--- src/rtl/warp_dispatcher_pkg.sv ---
// Shared types and constants for the warp dispatcher: kernel descriptor,
// core slot states and the lane-mask helper.
package warp_dispatcher_pkg;

   localparam int NUM_SIMD_CORES    = 4;
   localparam int THREAD_COUNT      = 8;
   localparam int LOG2_THREAD_COUNT = 3;
   localparam int FIFO_DEPTH        = 4;

   localparam logic [3:0] NO_WARP = 4'hF;

   typedef struct packed {
      logic [3:0]                   warp_id;
      logic [LOG2_THREAD_COUNT-1:0] num_threads;
      logic [31:0]                  start_pc;
   } kernel_t;

   typedef enum logic [1:0] {
      CORE_IDLE,
      CORE_LAUNCH,
      CORE_BUSY,
      CORE_DONE_PEND
   } core_state_t;

   // Low num_threads lanes set; evaluated at THREAD_COUNT width.
   function automatic logic [THREAD_COUNT-1:0] thread_mask(
      input logic [LOG2_THREAD_COUNT-1:0] num_threads
   );
      return (THREAD_COUNT'(1) << num_threads) - THREAD_COUNT'(1);
   endfunction

endpackage

--- src/rtl/warp_dispatcher_kernel_fifo.sv ---
// Kernel buffer between the scheduler and the dispatcher. A push on a full
// FIFO only lands when a pop frees a slot in the same cycle.
module kernel_fifo
   import warp_dispatcher_pkg::*;
#(
   parameter int DEPTH = FIFO_DEPTH
) (
   input  logic    clk,
   input  logic    rst,
   input  logic    i_push,
   input  kernel_t i_data,
   input  logic    i_pop,
   output kernel_t o_head,
   output logic    o_full,
   output logic    o_empty
);

   localparam int AW = $clog2(DEPTH);

   kernel_t       r_mem [DEPTH];
   logic [AW-1:0] r_wr_ptr;
   logic [AW-1:0] r_rd_ptr;
   logic [AW:0]   r_count;
   logic          w_wr_en;
   logic          w_rd_en;

   assign o_full  = (r_count == (AW+1)'(DEPTH));
   assign o_empty = (r_count == '0);
   assign w_rd_en = i_pop && !o_empty;
   assign w_wr_en = i_push && (!o_full || w_rd_en);
   assign o_head  = r_mem[r_rd_ptr];

   // NOTE: storage is not reset; r_count alone decides which entries are live.
   always_ff @(posedge clk) begin
      if (w_wr_en) r_mem[r_wr_ptr] <= i_data;
   end

   // NOTE: sequential state uses non-blocking assignments so every flop samples pre-edge values.
   always_ff @(posedge clk or posedge rst) begin
      if (rst) begin
         r_wr_ptr <= '0;
         r_rd_ptr <= '0;
         r_count  <= '0;
      end else begin
         if (w_wr_en) r_wr_ptr <= r_wr_ptr + 1'b1;
         if (w_rd_en) r_rd_ptr <= r_rd_ptr + 1'b1;
         case ({w_wr_en, w_rd_en})
            2'b10:   r_count <= r_count + 1'b1;
            2'b01:   r_count <= r_count - 1'b1;
            default: r_count <= r_count;
         endcase
      end
   end

endmodule

--- src/rtl/warp_dispatcher.sv ---
// Buffers scheduler kernels, launches each onto the lowest idle SIMD core,
// and returns completions one per cycle through a registered finish arbiter.
module warp_dispatcher
   import warp_dispatcher_pkg::*;
(
   input  logic                                       clk,
   input  logic                                       rst,
   input  logic                                       i_valid_kernel,
   input  kernel_t                                    i_kernel_in,
   input  logic [NUM_SIMD_CORES-1:0]                  i_core_done,
   output logic [NUM_SIMD_CORES-1:0]                  o_core_launch,
   output logic [NUM_SIMD_CORES-1:0][31:0]            o_core_pc,
   output logic [NUM_SIMD_CORES-1:0][THREAD_COUNT-1:0] o_core_thread_mask,
   output logic [NUM_SIMD_CORES-1:0][3:0]             o_core_warp_id,
   output logic [3:0]                                 o_finished_warp_id,
   output logic                                       o_fifo_full,
   output logic                                       o_overflow
);

   localparam int CW = $clog2(NUM_SIMD_CORES);

   core_state_t r_state      [NUM_SIMD_CORES];
   core_state_t w_state_next [NUM_SIMD_CORES];

   logic [NUM_SIMD_CORES-1:0][31:0]             r_core_pc;
   logic [NUM_SIMD_CORES-1:0][THREAD_COUNT-1:0] r_core_mask;
   logic [NUM_SIMD_CORES-1:0][3:0]              r_core_warp_id;
   logic [3:0]                                  r_finished;
   logic                                        r_overflow;
   logic                                        r_zero_valid;
   logic [3:0]                                  r_zero_warp;

   kernel_t       w_head;
   logic          w_empty;
   logic          w_full;
   logic          w_pop;
   logic          w_dispatch;
   logic          w_zero_load;
   logic          w_head_zero;
   logic          w_any_idle;
   logic [CW-1:0] w_idle_idx;
   logic          w_any_pend;
   logic [CW-1:0] w_pend_idx;

   kernel_fifo #(.DEPTH(FIFO_DEPTH)) u_fifo (
      .clk     (clk),
      .rst     (rst),
      .i_push  (i_valid_kernel),
      .i_data  (i_kernel_in),
      .i_pop   (w_pop),
      .o_head  (w_head),
      .o_full  (w_full),
      .o_empty (w_empty)
   );

   // Descending scan so the lowest matching index is the one left standing.
   // NOTE: every always_comb output gets a default first, so no path can infer a latch.
   always_comb begin
      w_any_idle = 1'b0;
      w_idle_idx = '0;
      w_any_pend = 1'b0;
      w_pend_idx = '0;
      for (int i = NUM_SIMD_CORES-1; i >= 0; i--) begin
         if (r_state[i] == CORE_IDLE) begin
            w_any_idle = 1'b1;
            w_idle_idx = CW'(i);
         end
         if (r_state[i] == CORE_DONE_PEND) begin
            w_any_pend = 1'b1;
            w_pend_idx = CW'(i);
         end
      end
   end

   assign w_head_zero = (w_head.num_threads == '0);
   assign w_dispatch  = !w_empty && !w_head_zero && w_any_idle;
   assign w_zero_load = !w_empty && w_head_zero && !r_zero_valid;
   assign w_pop       = w_dispatch || w_zero_load;

   always_comb begin
      o_core_launch = '0;
      for (int i = 0; i < NUM_SIMD_CORES; i++) begin
         w_state_next[i] = r_state[i];
         unique case (r_state[i])
            CORE_IDLE:      if (w_dispatch && w_idle_idx == CW'(i)) w_state_next[i] = CORE_LAUNCH;
            CORE_LAUNCH: begin
               o_core_launch[i] = 1'b1;
               w_state_next[i]  = CORE_BUSY;
            end
            CORE_BUSY:      if (i_core_done[i]) w_state_next[i] = CORE_DONE_PEND;
            CORE_DONE_PEND: if (w_any_pend && w_pend_idx == CW'(i)) w_state_next[i] = CORE_IDLE;
            default:        w_state_next[i] = CORE_IDLE;
         endcase
      end
   end

   always_ff @(posedge clk or posedge rst) begin
      if (rst) begin
         for (int i = 0; i < NUM_SIMD_CORES; i++) r_state[i] <= CORE_IDLE;
      end else begin
         for (int i = 0; i < NUM_SIMD_CORES; i++) r_state[i] <= w_state_next[i];
      end
   end

   always_ff @(posedge clk or posedge rst) begin
      if (rst) begin
         r_core_pc      <= '0;
         r_core_mask    <= '0;
         r_core_warp_id <= {NUM_SIMD_CORES{NO_WARP}};
      end else if (w_dispatch) begin
         r_core_pc[w_idle_idx]      <= w_head.start_pc;
         r_core_mask[w_idle_idx]    <= thread_mask(w_head.num_threads);
         r_core_warp_id[w_idle_idx] <= w_head.warp_id;
      end
   end

   // Finish arbiter: DONE_PEND cores outrank the zero-thread retire slot.
   always_ff @(posedge clk or posedge rst) begin
      if (rst) begin
         r_finished   <= NO_WARP;
         r_zero_valid <= 1'b0;
         r_zero_warp  <= NO_WARP;
         r_overflow   <= 1'b0;
      end else begin
         if (w_any_pend)        r_finished <= r_core_warp_id[w_pend_idx];
         else if (r_zero_valid) r_finished <= r_zero_warp;
         else                   r_finished <= NO_WARP;

         if (w_zero_load) begin
            r_zero_valid <= 1'b1;
            r_zero_warp  <= w_head.warp_id;
         end else if (r_zero_valid && !w_any_pend) begin
            r_zero_valid <= 1'b0;
         end

         if (i_valid_kernel && w_full && !w_pop) r_overflow <= 1'b1;
      end
   end

   assign o_core_pc          = r_core_pc;
   assign o_core_thread_mask = r_core_mask;
   assign o_core_warp_id     = r_core_warp_id;
   assign o_finished_warp_id = r_finished;
   assign o_fifo_full        = w_full;
   assign o_overflow         = r_overflow;

endmodule

--- config.mk ---
export PLATFORM = ihp-sg13g2
export DESIGN_NAME = warp_dispatcher
export DESIGN_NICKNAME = d
export VERILOG_FILES = /design/src/rtl/warp_dispatcher_pkg.sv /design/src/rtl/warp_dispatcher_kernel_fifo.sv /design/src/rtl/warp_dispatcher.sv
export SDC_FILE = /design/constraint.sdc
export NUM_CORES = 1
export LEC_CHECK = 0
export BUFFER_PORTS_ARGS = -buffer_cell sg13g2_buf_2
export CORE_UTILIZATION = 45
export CTS_CLUSTER_DIAMETER = 40
export DETAILED_ROUTE_END_ITERATION = 6
export GPL_TIMING_DRIVEN = 0
export PLACE_DENSITY = 0.64
export SYNTH_ARGS = -nofsm -noshare
export SYNTH_HDL_FRONTEND = slang
export SYNTH_SLANG_ARGS = --single-unit
--- constraint.sdc ---
create_clock -name clk -period 7 [get_ports clk]
set_clock_uncertainty 0.15 [all_clocks]
set_input_delay 0 -clock clk [delete_from_list [all_inputs] [get_ports clk]]
set_output_delay 0 -clock clk [all_outputs]
set_load 0.05 [all_outputs]
==> results.md, run 1 <==
* Status: complete, but fails checks
* Failing checks: fanout limit
* Psw at 0.003144 W
* Synth warn at 1
* Post-synthesis instance total at slightly below 1000
* Vias in the first global route at about 11000
* Cell Area, Synth at around 0.027 sq mm
* Comb power frac at between 30 and 40%
* CP max FO at 8
* Post-synth top cells: 353 x dfrbpq_1, 296 x mux2_1, 49 x nand2_1, 40 x o21ai_1, 39 x mux4_1
* Post-CTS setup buffer count at 0
* VDD IR-drop max at 0.003829 V
* Well Taps at 0
* Max clock buf depth at 3
* CORE AREA at 0.05911 sq mm
* IO Port Bufs at 227
* CP Launch Type: flip-flop
* Post-cts resize count at 0
* Seq/Total Area, Yosys at 64.11%
* HPWL after DPL at 41.45 mm
* Arrival @ worst endpoint at 3.12 ns
* Synth cell types at 35
* TritonCTS Sinks at 353
* HP Class: in2reg
* Antenna cells at 0
* Syn_area_per_cell at 27.81 sq um
* Initial Util at 45.64%
* CP Class: reg2reg
* Pint at about 0.008 W
* Die Area at 0.07831 sq mm
* Setup Viol. Count Final at 0
* Clk root buf: buf_8
* Reg power frac at 40.3%
* R2R cell count at 16
* Max-slew violation count at 0
* Gr usage total at a little under a tenth
* Tmin final at 3.001 ns
* # DRC at 0
* Share of the synthesized area in the top cell type at 64.11%
* Period utilisation layout at 42.87%
* Skew-Pair Late Insertion Delay at roughly 0.4 ns
* DRT Pass-1 Iters at 4
* Number of synthesized register bits at about 350
* Maximum clock rate at roughly 330 MHz
* First DRT Iteration DRCs at 348
* Die Y at 279.8 um
* Die width at 279.8 um
* Cell area after layout at 0.03687 sq mm
* Req. time, crit path at 7.12 ns
* Nets at 1625
* CTS clk-pin slew, worst paths at ~0.02 ns
* Ys flop type: dfrbpq_1
* Num CTS Buffers at 90
* Cell taking the most area after synthesis: dfrbpq_1
* Final WL at 55.76 mm
* PD cells at 302.5 mW/mm^2
* Net Sw Frac at 28.18%
* Synth top area cells: dfrbpq_1 64%, mux2_1 20%, mux4_1 5.5%, o21ai_1 1.3%, nand2_1 1.3%
* Vias per Instance at between 5 and 6
* CTS tree: built
* RSZ-0062 raised after global routing: no
* Vias after detailed routing at 9447
* Most frequent cell after synthesis: dfrbpq_1
* Final Hold Viols at 0
* Max cap viols at 0
* Area Overhead vs Synth at 36.69%
* Hold Path Depth at 4
* GRT overflow at 0
* H-tree depth at 4
* Worst rel slew slack at about four fifths
* DR WL/cell at approximately 34 um
* Final ANT Viol Nets at 0
* Largest net degree at the start of global routing at 17
* Routability cong. at just over 0.5
* Initial antenna violation count at 0
* IO Pins at ~230
* Actual slew at the worst max-slew pin at 0.4945 ns
* Leakage at approximately 1800 nW
* Post-placement cell area at 0.03078 sq mm
* Row count at between 60 and 70
* Share of layout cells above drive strength 1 at about a quarter
* First-pass GRT wire length at 82.27 mm
* Clk network pwr share at 28.5%
* Pins over their fanout limit at 1
* Critical path capture point type: flip-flop
* Setup TNS at 0 ns
==> critical path, cell delays in order (launching register included) <==
cell and delay, ns:
dfrbpq_1 0.18, buf_8 0.09, mux4_1 0.20, buf_4 0.11
buf_1 0.21, nor3_2 0.12, or3_1 0.19, buf_8 0.09
nand3_1 0.07, buf_4 0.13, and4_2 0.20, buf_8 0.09
buf_16 0.07, buf_1 0.32, buf_16 0.17, buf_1 0.27
mux2_1 0.23
==> kinds of logic (layout without fill, tap and decap cells) <==
| group | count (synthesis) | in the layout | synth area share (%) |
|---|---|---|---|
| AO/OA/AOI/OAI | 62 | 62 | 2.213 |
| XOR/XNOR | 7 | 7 | 0.3767 |
| buffers and inverters | 104 | 615 | 4.372 |
| flip-flops | 353 | 353 | 64.11 |
| multiplexers | 335 | 335 | 25.42 |
| other | 2 | 160 | 0.05381 |
| AND/OR/NAND/NOR | 107 | 107 | 3.457 |
==> power groups by stage <==
| stage | combinational, W | clock (W) | sequential (W) |
|---|---|---|---|
| global route | 0.00374 | 0.00328 | 0.00457 |
| detailed placement | 0.00348 | 0 | 0.00451 |
| global placement | 0.00337 | 0 | 0.00452 |
| finish | 0.00348 | 0.00318 | 0.00449 |
| CTS | 0.00353 | 0.00319 | 0.00450 |
| floorplan | 0.00187 | 0 | 0.00510 |
==> area by class of cell <==
| class | count | area, sq um |
|---|---|---|
| tie | 160 | 1161 |
| sequential | 353 | 17290 |
| clock buffer | 119 | 5049 |
| fill | 2700 | 22240 |
| buffer | 72 | 1005 |
| clock inverter | 33 | 237.7 |
| inverter | 32 | 174.2 |
| timing repair buffer | 359 | 3462 |
| multi-input combinational | 511 | 8488 |
==> worst paths after layout <==
check                                 startpoint               endpoint  slack (ns)
max                           u_fifo.r_rd_ptr[0]    u_fifo.r_mem[1][37]        4.00
min                               i_core_done[0]             r_state[6]        0.03
max reg2reg                   u_fifo.r_rd_ptr[0]    u_fifo.r_mem[1][37]        4.00
min reg2reg                o_core_thread_mask[8]  o_core_thread_mask[8]        0.13
max in group asynchronous                    rst         o_core_pc[124]        5.30
min in group asynchronous                    rst         o_core_pc[127]        0.34
==> cells in the final DEF (no fill, tap or decap), types with 2 or more instances in the layout <==
| cell type | count |
|---|---|
| buf_4 | 9 |
| tielo | 4 |
| nor4_1 | 3 |
| dfrbpq_1 | 353 |
| o21ai_1 | 40 |
| a22oi_1 | 3 |
| nor2_1 | 19 |
| mux4_1 | 39 |
| nand4_1 | 2 |
| nand2_1 | 49 |
| xnor2_1 | 6 |
| buf_16 | 110 |
| a21oi_1 | 13 |
| a221oi_1 | 4 |
| inv_2 | 11 |
| or4_1 | 2 |
| nand3b_1 | 3 |
| buf_8 | 24 |
| and2_1 | 4 |
| dlygate4sd3_1 | 49 |
| nand3_1 | 5 |
| nor2b_1 | 5 |
| buf_1 | 120 |
| inv_4 | 7 |
| nand2b_1 | 5 |
| and4_2 | 3 |
| tiehi | 156 |
| buf_2 | 238 |
| inv_1 | 47 |
| mux2_1 | 296 |
| a21o_1 | 2 |
| and3_1 | 2 |
==> per-layer routing <==
layer   vias up  wire length [um]  global-route usage, %
Metal5        -                 0                      0
Metal4        0               767                 0.2253
Metal3       92             25350                  15.29
Metal2     4443             29640                  22.30
Metal1     4912                 -                      -
==> what timing repair did <==
item	in CTS	in global routing
endpoints found under the setup margin	0	0
hold endpoints to repair	170	0
hold buffers	49	0
==> sequential cells by signal, indices dropped and copies added (netlist names) <==
register / cells
u_fifo.r_mem: 156
o_overflow: 1
u_fifo.r_count: 3
o_core_thread_mask: 28
o_core_warp_id: 16
u_fifo.r_rd_ptr: 2
o_finished_warp_id: 4
r_zero_valid: 1
r_state: 8
r_zero_warp: 4
o_core_pc: 128
u_fifo.r_wr_ptr: 2
==> stage by stage <==
| stage | power (W) | hold WS [ns] | setup WS [ns] | utilization, % | std cells |
|---|---|---|---|---|---|
| 2_1_floorplan | 0.006969 | -0.04343 | 3.302 | - | 1128 |
| 3_3_place_gp | 0.007888 | 0.04778 | 1.817 | 51.06 | 1355 |
| 3_5_place_dp | 0.007995 | 0.05543 | 3.991 | 52.08 | 1438 |
| 4_1_cts | 0.01122 | 0.001225 | 3.935 | 62.38 | 1639 |
| 5_1_grt | 0.01159 | 0.001525 | 3.806 | 62.38 | 1639 |
| 6_report | 0.01115 | 0.03168 | 3.999 | 62.38 | 1639 |
Power figures use the tool's default switching activity.
==> inputs of run 2 (changes only) <==
- ABC_AREA: default -> 1
- PLACE_DENSITY: 0.64 -> 0.67
- clock period: 7 -> 2.6 ns (I/O delays scaled with it)
==> run 2 against run 1 <==
  * Die area up 1.2%
  * Synthesized cell count up 43%
  * Largest cell class unchanged
  * Clock-buffer cell count down 10
  * Final area up 0.67%
  * Non-clock buffer count up 47
  * Core utilization down 0.069 points
  * Wire length up 15%
  * The flow still finishes with violations (fanout limit)
  * Synthesized area up 1.4%
  * Cell count up 27%
  * Maximum frequency up 27%
  * Clock power rose to 2.5 times the previous value
  * Global-route usage up 1.1 points
==> results.md, run 2 <==
* Die Y at 281.6 um
* Cell Area, Synth at around 0.027 sq mm
* Vias per Instance at 5.688
* Die width at 281.6 um
* Die Area at 0.07927 sq mm
* Final core utilization at 62.31%
* Arrival @ worst endpoint at 2.50 ns
* Ys flop type: dfrbpq_1
* Final Hold Viols at 0
* Post-synthesis instance total at 1391
* H-tree depth at 4
* Post-CTS setup buffer count at 0
* DR WL/cell at 30.84 um
* Max clock buf depth at 3
* Detail Route Metal3 WL at just under 30 mm
* CP delay by family, top: buffers and inverters
* CORE AREA at 0.05957 sq mm
* Final WL at 64.02 mm
* Commonest non-fill, non-tap cell in the layout: dfrbpq_1
* Most frequent cell after synthesis: dfrbpq_1
* HPWL after DPL at 48.40 mm
* Worst rel slew slack at 85.74%
* Actual slew at the worst max-slew pin at roughly 0.36 ns
* Cell taking the most area after synthesis: dfrbpq_1
* Clk root buf: buf_8
* Critical path endpoint: o_core_pc[71]
* # DRC at 0
* Pins over their fanout limit at 1
* Status: complete, but fails checks
* Slowest stage delay, CP at around 0.26 ns
* Row count at 64
* Seq/Total Area, Yosys at 63.22%
* Synth cell types at 25
* Area Overhead vs Synth at 35.70%
* Post-synth top cells: 353 x dfrbpq_1, 280 x nand2_1, 192 x o21ai_1, 140 x mux2_1, 98 x inv_1
* Final worst slack at 0.2307 ns
* Buffer and inverter count on the worst path at 7
* Vias after detailed routing at 11810
* TritonCTS Sinks at around 350
* FF-to-FF setup slack at approximately 0.23 ns
* CP most frequent cell: buf_1
* WP depth at 14
* Nets at between 2000 and 2500
* Failing checks: fanout limit
* Number of synthesized register bits at between 300 and 400
* Setup Viol. Count Final at 0
* Synth warn at 1
* Skew-Pair Late Insertion Delay at 0.40 ns
* Well Taps at 0
* Max-slew violation count at 0
* Vias in the first global route at ~13000
* Sequential Area at 0.01729 sq mm
* Most frequent cells in the layout: 353 x dfrbpq_1, 282 x buf_2, 280 x nand2_1
* Number of flip-flops in the largest register at 156
* GRT overflow at 0
* FF-to-FF Start: u_fifo.r_rd_ptr[1]
* Antenna cells at 0
* Synth top area cells: dfrbpq_1 63%, mux2_1 9.3%, nand2_1 7.4%, o21ai_1 6.4%, a21oi_1 3.1%
* CTS clk-pin slew, worst paths at 0.02 ns
* Critical Path Slowest Stage Cell: buf_1
* CP Launch Type: flip-flop
* Routability cong. at 0.5370
* Period utilisation layout at 91.13%
* Most flops, register: u_fifo.r_mem
* R2R cell count at 14
* DRT Pass-1 Iters at 4
* Area taken by multi-input logic gates at 0.008426 sq mm
* First-pass GRT wire length at 95.40 mm
* Num CTS Buffers at 86
* Share of layout cells above drive strength 1 at 21.29%
* Reg-to-Reg End: o_core_pc[71]
* Largest net degree at the start of global routing at 17
* Leakage at 1718 nW
* Req. time, crit path at 2.73 ns
* Gr usage total at 10.43%
* IO Pins at 232
* Fill cells at ~2900
* Post-place setup slack at 0.04397 ns
* Setup TNS at 0 ns
* Syn_area_per_cell at 19.66 sq um
* IO Port Bufs at 226
* First DRT Iteration DRCs at 552
* Crit. Startpoint: u_fifo.r_rd_ptr[1]
* Max cap viols at 0
* Metal2 Wirelength at 33.36 mm
* Crit-path cells: buf_4 -> inv_2 -> buf_4 -> buf_1 -> nand3_1 -> nand2_2 -> nand3_1 -> nand2_1 -> nor2_1 -> nand2_1 -> buf_1 -> buf_2 -> buf_1 -> mux2_1
* CTS tree: built
* CP Class: reg2reg
* Maximum clock rate at 422.1 MHz
* Metal4 WL at 1.426 mm
* Initial Util at 45.92%
* HP Class: in2reg
* Final ANT Viol Nets at 0
* VDD IR-drop max at 0.01963 V
* Share of the synthesized area in the top cell type at 63.22%
* Tmin final at roughly 2.4 ns
* Critical path capture point type: flip-flop
* RSZ-0062 raised after global routing: no
* Initial antenna violation count at 0
* CP max FO at 8
* PD cells at 780.0 mW/mm^2
run 2: cell types whose count changed in the layout (fill, tap and decap cells not counted), sizes merged, moves of 16 or more:
cell,before,now
a22oi,3,37
mux2,296,140
nor2,19,46
a21oi,13,94
nand3,5,21
nand2,50,282
inv,65,135
buf,501,541
o21ai,40,192
mux4,39,0
run 2: final cells by class:
type	count	area share (%)
flip-flops and latches	353	46.59
multi-input cells	841	22.70
clock buffers	109	12.73
repair buffers	384	9.820
tie cells	160	3.128
plain buffers	94	2.840
inverters	101	1.530
clock inverters	34	0.6599
run 2: layer usage:
layer / up-vias / part of all wire (%) / global-route usage [%]
Metal5: - / 0 / 0
Metal4: 0 / 2.2 / 0.07011
Metal3: 207 / 46 / 17.22
Metal2: 5522 / 52 / 25.20
Metal1: 6079 / - / -
run 2: what timing repair did:
action	4_1_cts	5_1_grt
pin swaps	0	0
gates resized for setup	2	15
hold endpoints to repair	172	0
hold buffers	46	0
setup endpoints to repair	1	87
run 2: stage by stage:
step / power (W) / instances / cell area (sq um) / hold slack, ns
after global routing: 0.03018 / 2076 / 37120 / 0.02999
after CTS: 0.02901 / 2076 / 37090 / 0.01402
final: 0.02895 / 2076 / 37120 / 0.05861
after detailed placement: 0.02085 / 1887 / 31370 / 0.03243
after floorplan: 0.01774 / 1549 / 28500 / -0.04112
after global placement: 0.02034 / 1775 / 30550 / 0.02737
run 2: power breakdown:
| group | internal [W] | switching (W) |
|---|---|---|
| logic | 0.00320 | 0.00594 |
| clock network | 0.00585 | 0.00220 |
| registers | 0.0109 | 0.000840 |
run 2: cell families after synthesis:
| logic type | share of synthesized area, % |
|---|---|
| AO/OA/AOI/OAI | 10.95 |
| XOR/XNOR | 0.2653 |
| buffers and inverters | 5.924 |
| flip-flops | 63.22 |
| multiplexers | 9.287 |
| other | 0.05307 |
| AND/OR/NAND/NOR | 10.30 |
run 2: tightest hold or removal path: cells and delay by family:
kind | cells | cell delay [ns]
buffers and inverters | 2 | 0.41
and+or+nand+nor | 2 | 0.12
run 2: worst min path at each step:
stage / startpoint / end / slack (ns) / cells after the start
2_1_floorplan: i_core_done[0] / r_state[6] / -0.04 / 2
3_3_place_gp: i_core_done[0] / r_state[6] / 0.03 / 3
3_5_place_dp: i_core_done[0] / r_state[6] / 0.03 / 3
4_1_cts: i_core_done[3] / r_state[0] / 0.01 / 4
5_1_grt: i_kernel_in[11] / u_fifo.r_mem[1][11] / 0.03 / 4
6_report: i_core_done[3] / r_state[0] / 0.06 / 4
==> inputs of run 3 (changes only) <==
- PLACE_DENSITY: 0.67 -> 0.64
- REMOVE_ABC_BUFFERS: default -> 1
- clock period: 2.6 -> 2.5 ns (I/O delays scaled with it)
==> run 3 against run 2 <==
  * The run still ends with fanout limit unresolved
  * Flip-flop and latch count unchanged
  * Critical path depth rose by 4
  * Clock power up 5.0%
  * Maximum frequency increased by 0.74%
  * Clock-buffer cell count increased by 3
  * Via count shrank 1.7%
  * Final area shrank 0.73%
  * Sequential share of layout area is 0.35 points higher
  * Critical path type unchanged
  * Critical endpoint is now u_fifo.r_mem[0][6]
==> results.md, run 3 (synthesis gave the netlist of run 2 again) <==
* Vias per Instance at 5.659
* Post-placement cell area at 0.03067 sq mm
* Clk root buf: buf_8
* Max clock buf depth at 3
* CTS tree: built
* Well Taps at 0
* Die width at between 200 and 300 um
* Maximum clock rate at 425.2 MHz
* CTS clk-pin slew, worst paths at 0.02 ns
* Vias in the first global route at between 10000 and 15000
* Initial Util at 45.92%
* Gr usage total at a little under 10%
* Status: complete, but fails checks
* Skew-Pair Late Insertion Delay at 0.40 ns
* Antenna cells at 0
* First-pass GRT wire length at 89.78 mm
* Area Overhead vs Synth at 34.70%
* Max-slew violation count at 0
* Nets at 2039
* Die Area at 0.07927 sq mm
* Actual slew at the worst max-slew pin at between 0.3 and 0.4 ns
* PD cells at 809.0 mW/mm^2
* H-tree depth at 4
* Cell area after layout at ~0.037 sq mm
* CP Class: reg2reg
* DRT Pass-1 Iters at 4
* Setup Viol. Count Final at 0
* Most frequent cells in the layout: 352 x dfrbpq_1, 278 x nand2_1, 261 x buf_2
* Worst rel slew slack at between 80% and 90%
* VDD IR-drop max at around 0.026 V
* Hold Path Depth at 4
* Share of layout cells above drive strength 1 at between 20% and 30%
* Period utilisation layout at 94.07%
* Failing checks: fanout limit
* Final Hold Viols at 0
* Pins over their fanout limit at 1
* Hold_ws at 0.06586 ns
* Vias after detailed routing at 11610
* Largest net degree at the start of global routing at 17
* Arrival @ worst endpoint at 2.49 ns
* Num CTS Buffers at 89
* CP Launch Type: flip-flop
* Final core utilization at 61.85%
* Final worst slack at 0.1482 ns
* GRT overflow at 0
* FF-to-FF Start: u_fifo.r_rd_ptr[1]
* Hold Crit Start: i_kernel_in[38]
* Routability cong. at 0.5190
* DR WL/cell at 29.11 um
* Initial antenna violation count at 0
* FF-to-FF setup slack at 0.15 ns
* Setup TNS at 0 ns
* Reg-to-Reg End: u_fifo.r_mem[0][6]
* Commonest non-fill, non-tap cell in the layout: dfrbpq_1
* Max cap viols at 0
* CORE AREA at roughly 0.06 sq mm
* Req. time, crit path at approximately 2.6 ns
* IO Pins at 232
* R2R cell count at 18
* Final WL at 59.73 mm
* Leakage at approximately 1700 nW
* Number of flip-flops in the largest register at 156
* # DRC at 0
* HPWL after DPL at ~45 mm
* TritonCTS Sinks at ~350
* CP max FO at 8
* Row count at 64
* Most flops, register: u_fifo.r_mem
* Fill cells at 2923
* Tmin final at 2.352 ns
* Critical path capture point type: flip-flop
* Post-place setup slack at -1.087 ns
* First DRT Iteration DRCs at 586
* IO Port Bufs at 227
* HP Class: in2reg
* Worst min-delay path endpoint: u_fifo.r_mem[2][38]
* Final ANT Viol Nets at 0
* Die Y at 281.6 um
## run 3: changes by cell type in the layout (fill, tap and decap cells not counted), sizes merged
cell  delta
buf     -28
inv      +4
## run 3: where the power goes
| part | switching [W] | internal, W |
|---|---|---|
| clock | 0.00232 | 0.00613 |
| combinational | 0.00590 | 0.00323 |
| sequential | 0.000866 | 0.0114 |
| total | 0.00908 | 0.0207 |
## run 3: routing by layer
layer	track usage (%)	up-vias	routed length, um
Metal5	0	-	11
Metal4	0.05393	3	1049
Metal3	15.98	137	27140
Metal2	23.33	5435	31530
Metal1	-	6038	-
## run 3: repair_timing
| action | CTS | global route |
|---|---|---|
| hold endpoints to repair | 166 | 0 |
| endpoints found under the setup margin | 336 | 232 |
| gates resized for setup | 64 | 18 |
| setup buffers | 11 | 9 |
| pin swaps | 5 | 7 |
| hold buffers | 46 | 0 |
## run 3: how the worst max path moves through the flow
stage,startpoint,to,slack [ns]
finish,u_fifo.r_rd_ptr[1],u_fifo.r_mem[0][6],0.15
global route,u_fifo.r_rd_ptr[1],u_fifo.r_mem[3][13],-0.05
CTS,u_fifo.r_rd_ptr[1],u_fifo.r_mem[0][6],0.02
detailed placement,u_fifo.r_rd_ptr[1],u_fifo.r_mem[2][25],-1.09
global placement,u_fifo.r_rd_ptr[0],u_fifo.r_mem[2][18],-4.47
floorplan,u_fifo.r_rd_ptr[0],u_fifo.r_mem[1][0],-1.84
## run 3: layout make-up
type                    count  area (sq um)  area share (%)
multi-input cells         841          8433           22.89
clock inverters            38         275.8          0.7485
inverters                 101         566.1           1.536
tie cells                 160          1161           3.151
repair buffers            447          4362           11.84
flip-flops and latches    353         17290           46.94
clock buffers             112          4754           12.90
## run 3: worst max-delay path, cell delays in order, from the launching register on
cell and delay, ns:
dfrbpq_1 0.20, buf_8 0.11, buf_8 0.09, inv_2 0.07, buf_8 0.09, nand3_1 0.09
nand2_2 0.07, buf_4 0.12, nand2_2 0.05, inv_2 0.08, nand3_1 0.11, nand3_1 0.10
buf_1 0.09, nand3_1 0.12, buf_8 0.12, buf_4 0.10, nand2_1 0.04, o21ai_1 0.04
dlygate4sd3_1 0.38
## run 3: metrics by stage
| stage | std cells | power, W |
|---|---|---|
| 2_1_floorplan | 1455 | 0.01840 |
| 3_3_place_gp | 1682 | 0.02107 |
| 3_5_place_dp | 1842 | 0.02112 |
| 4_1_cts | 2043 | 0.02981 |
| 5_1_grt | 2052 | 0.03111 |
| 6_report | 2052 | 0.02981 |
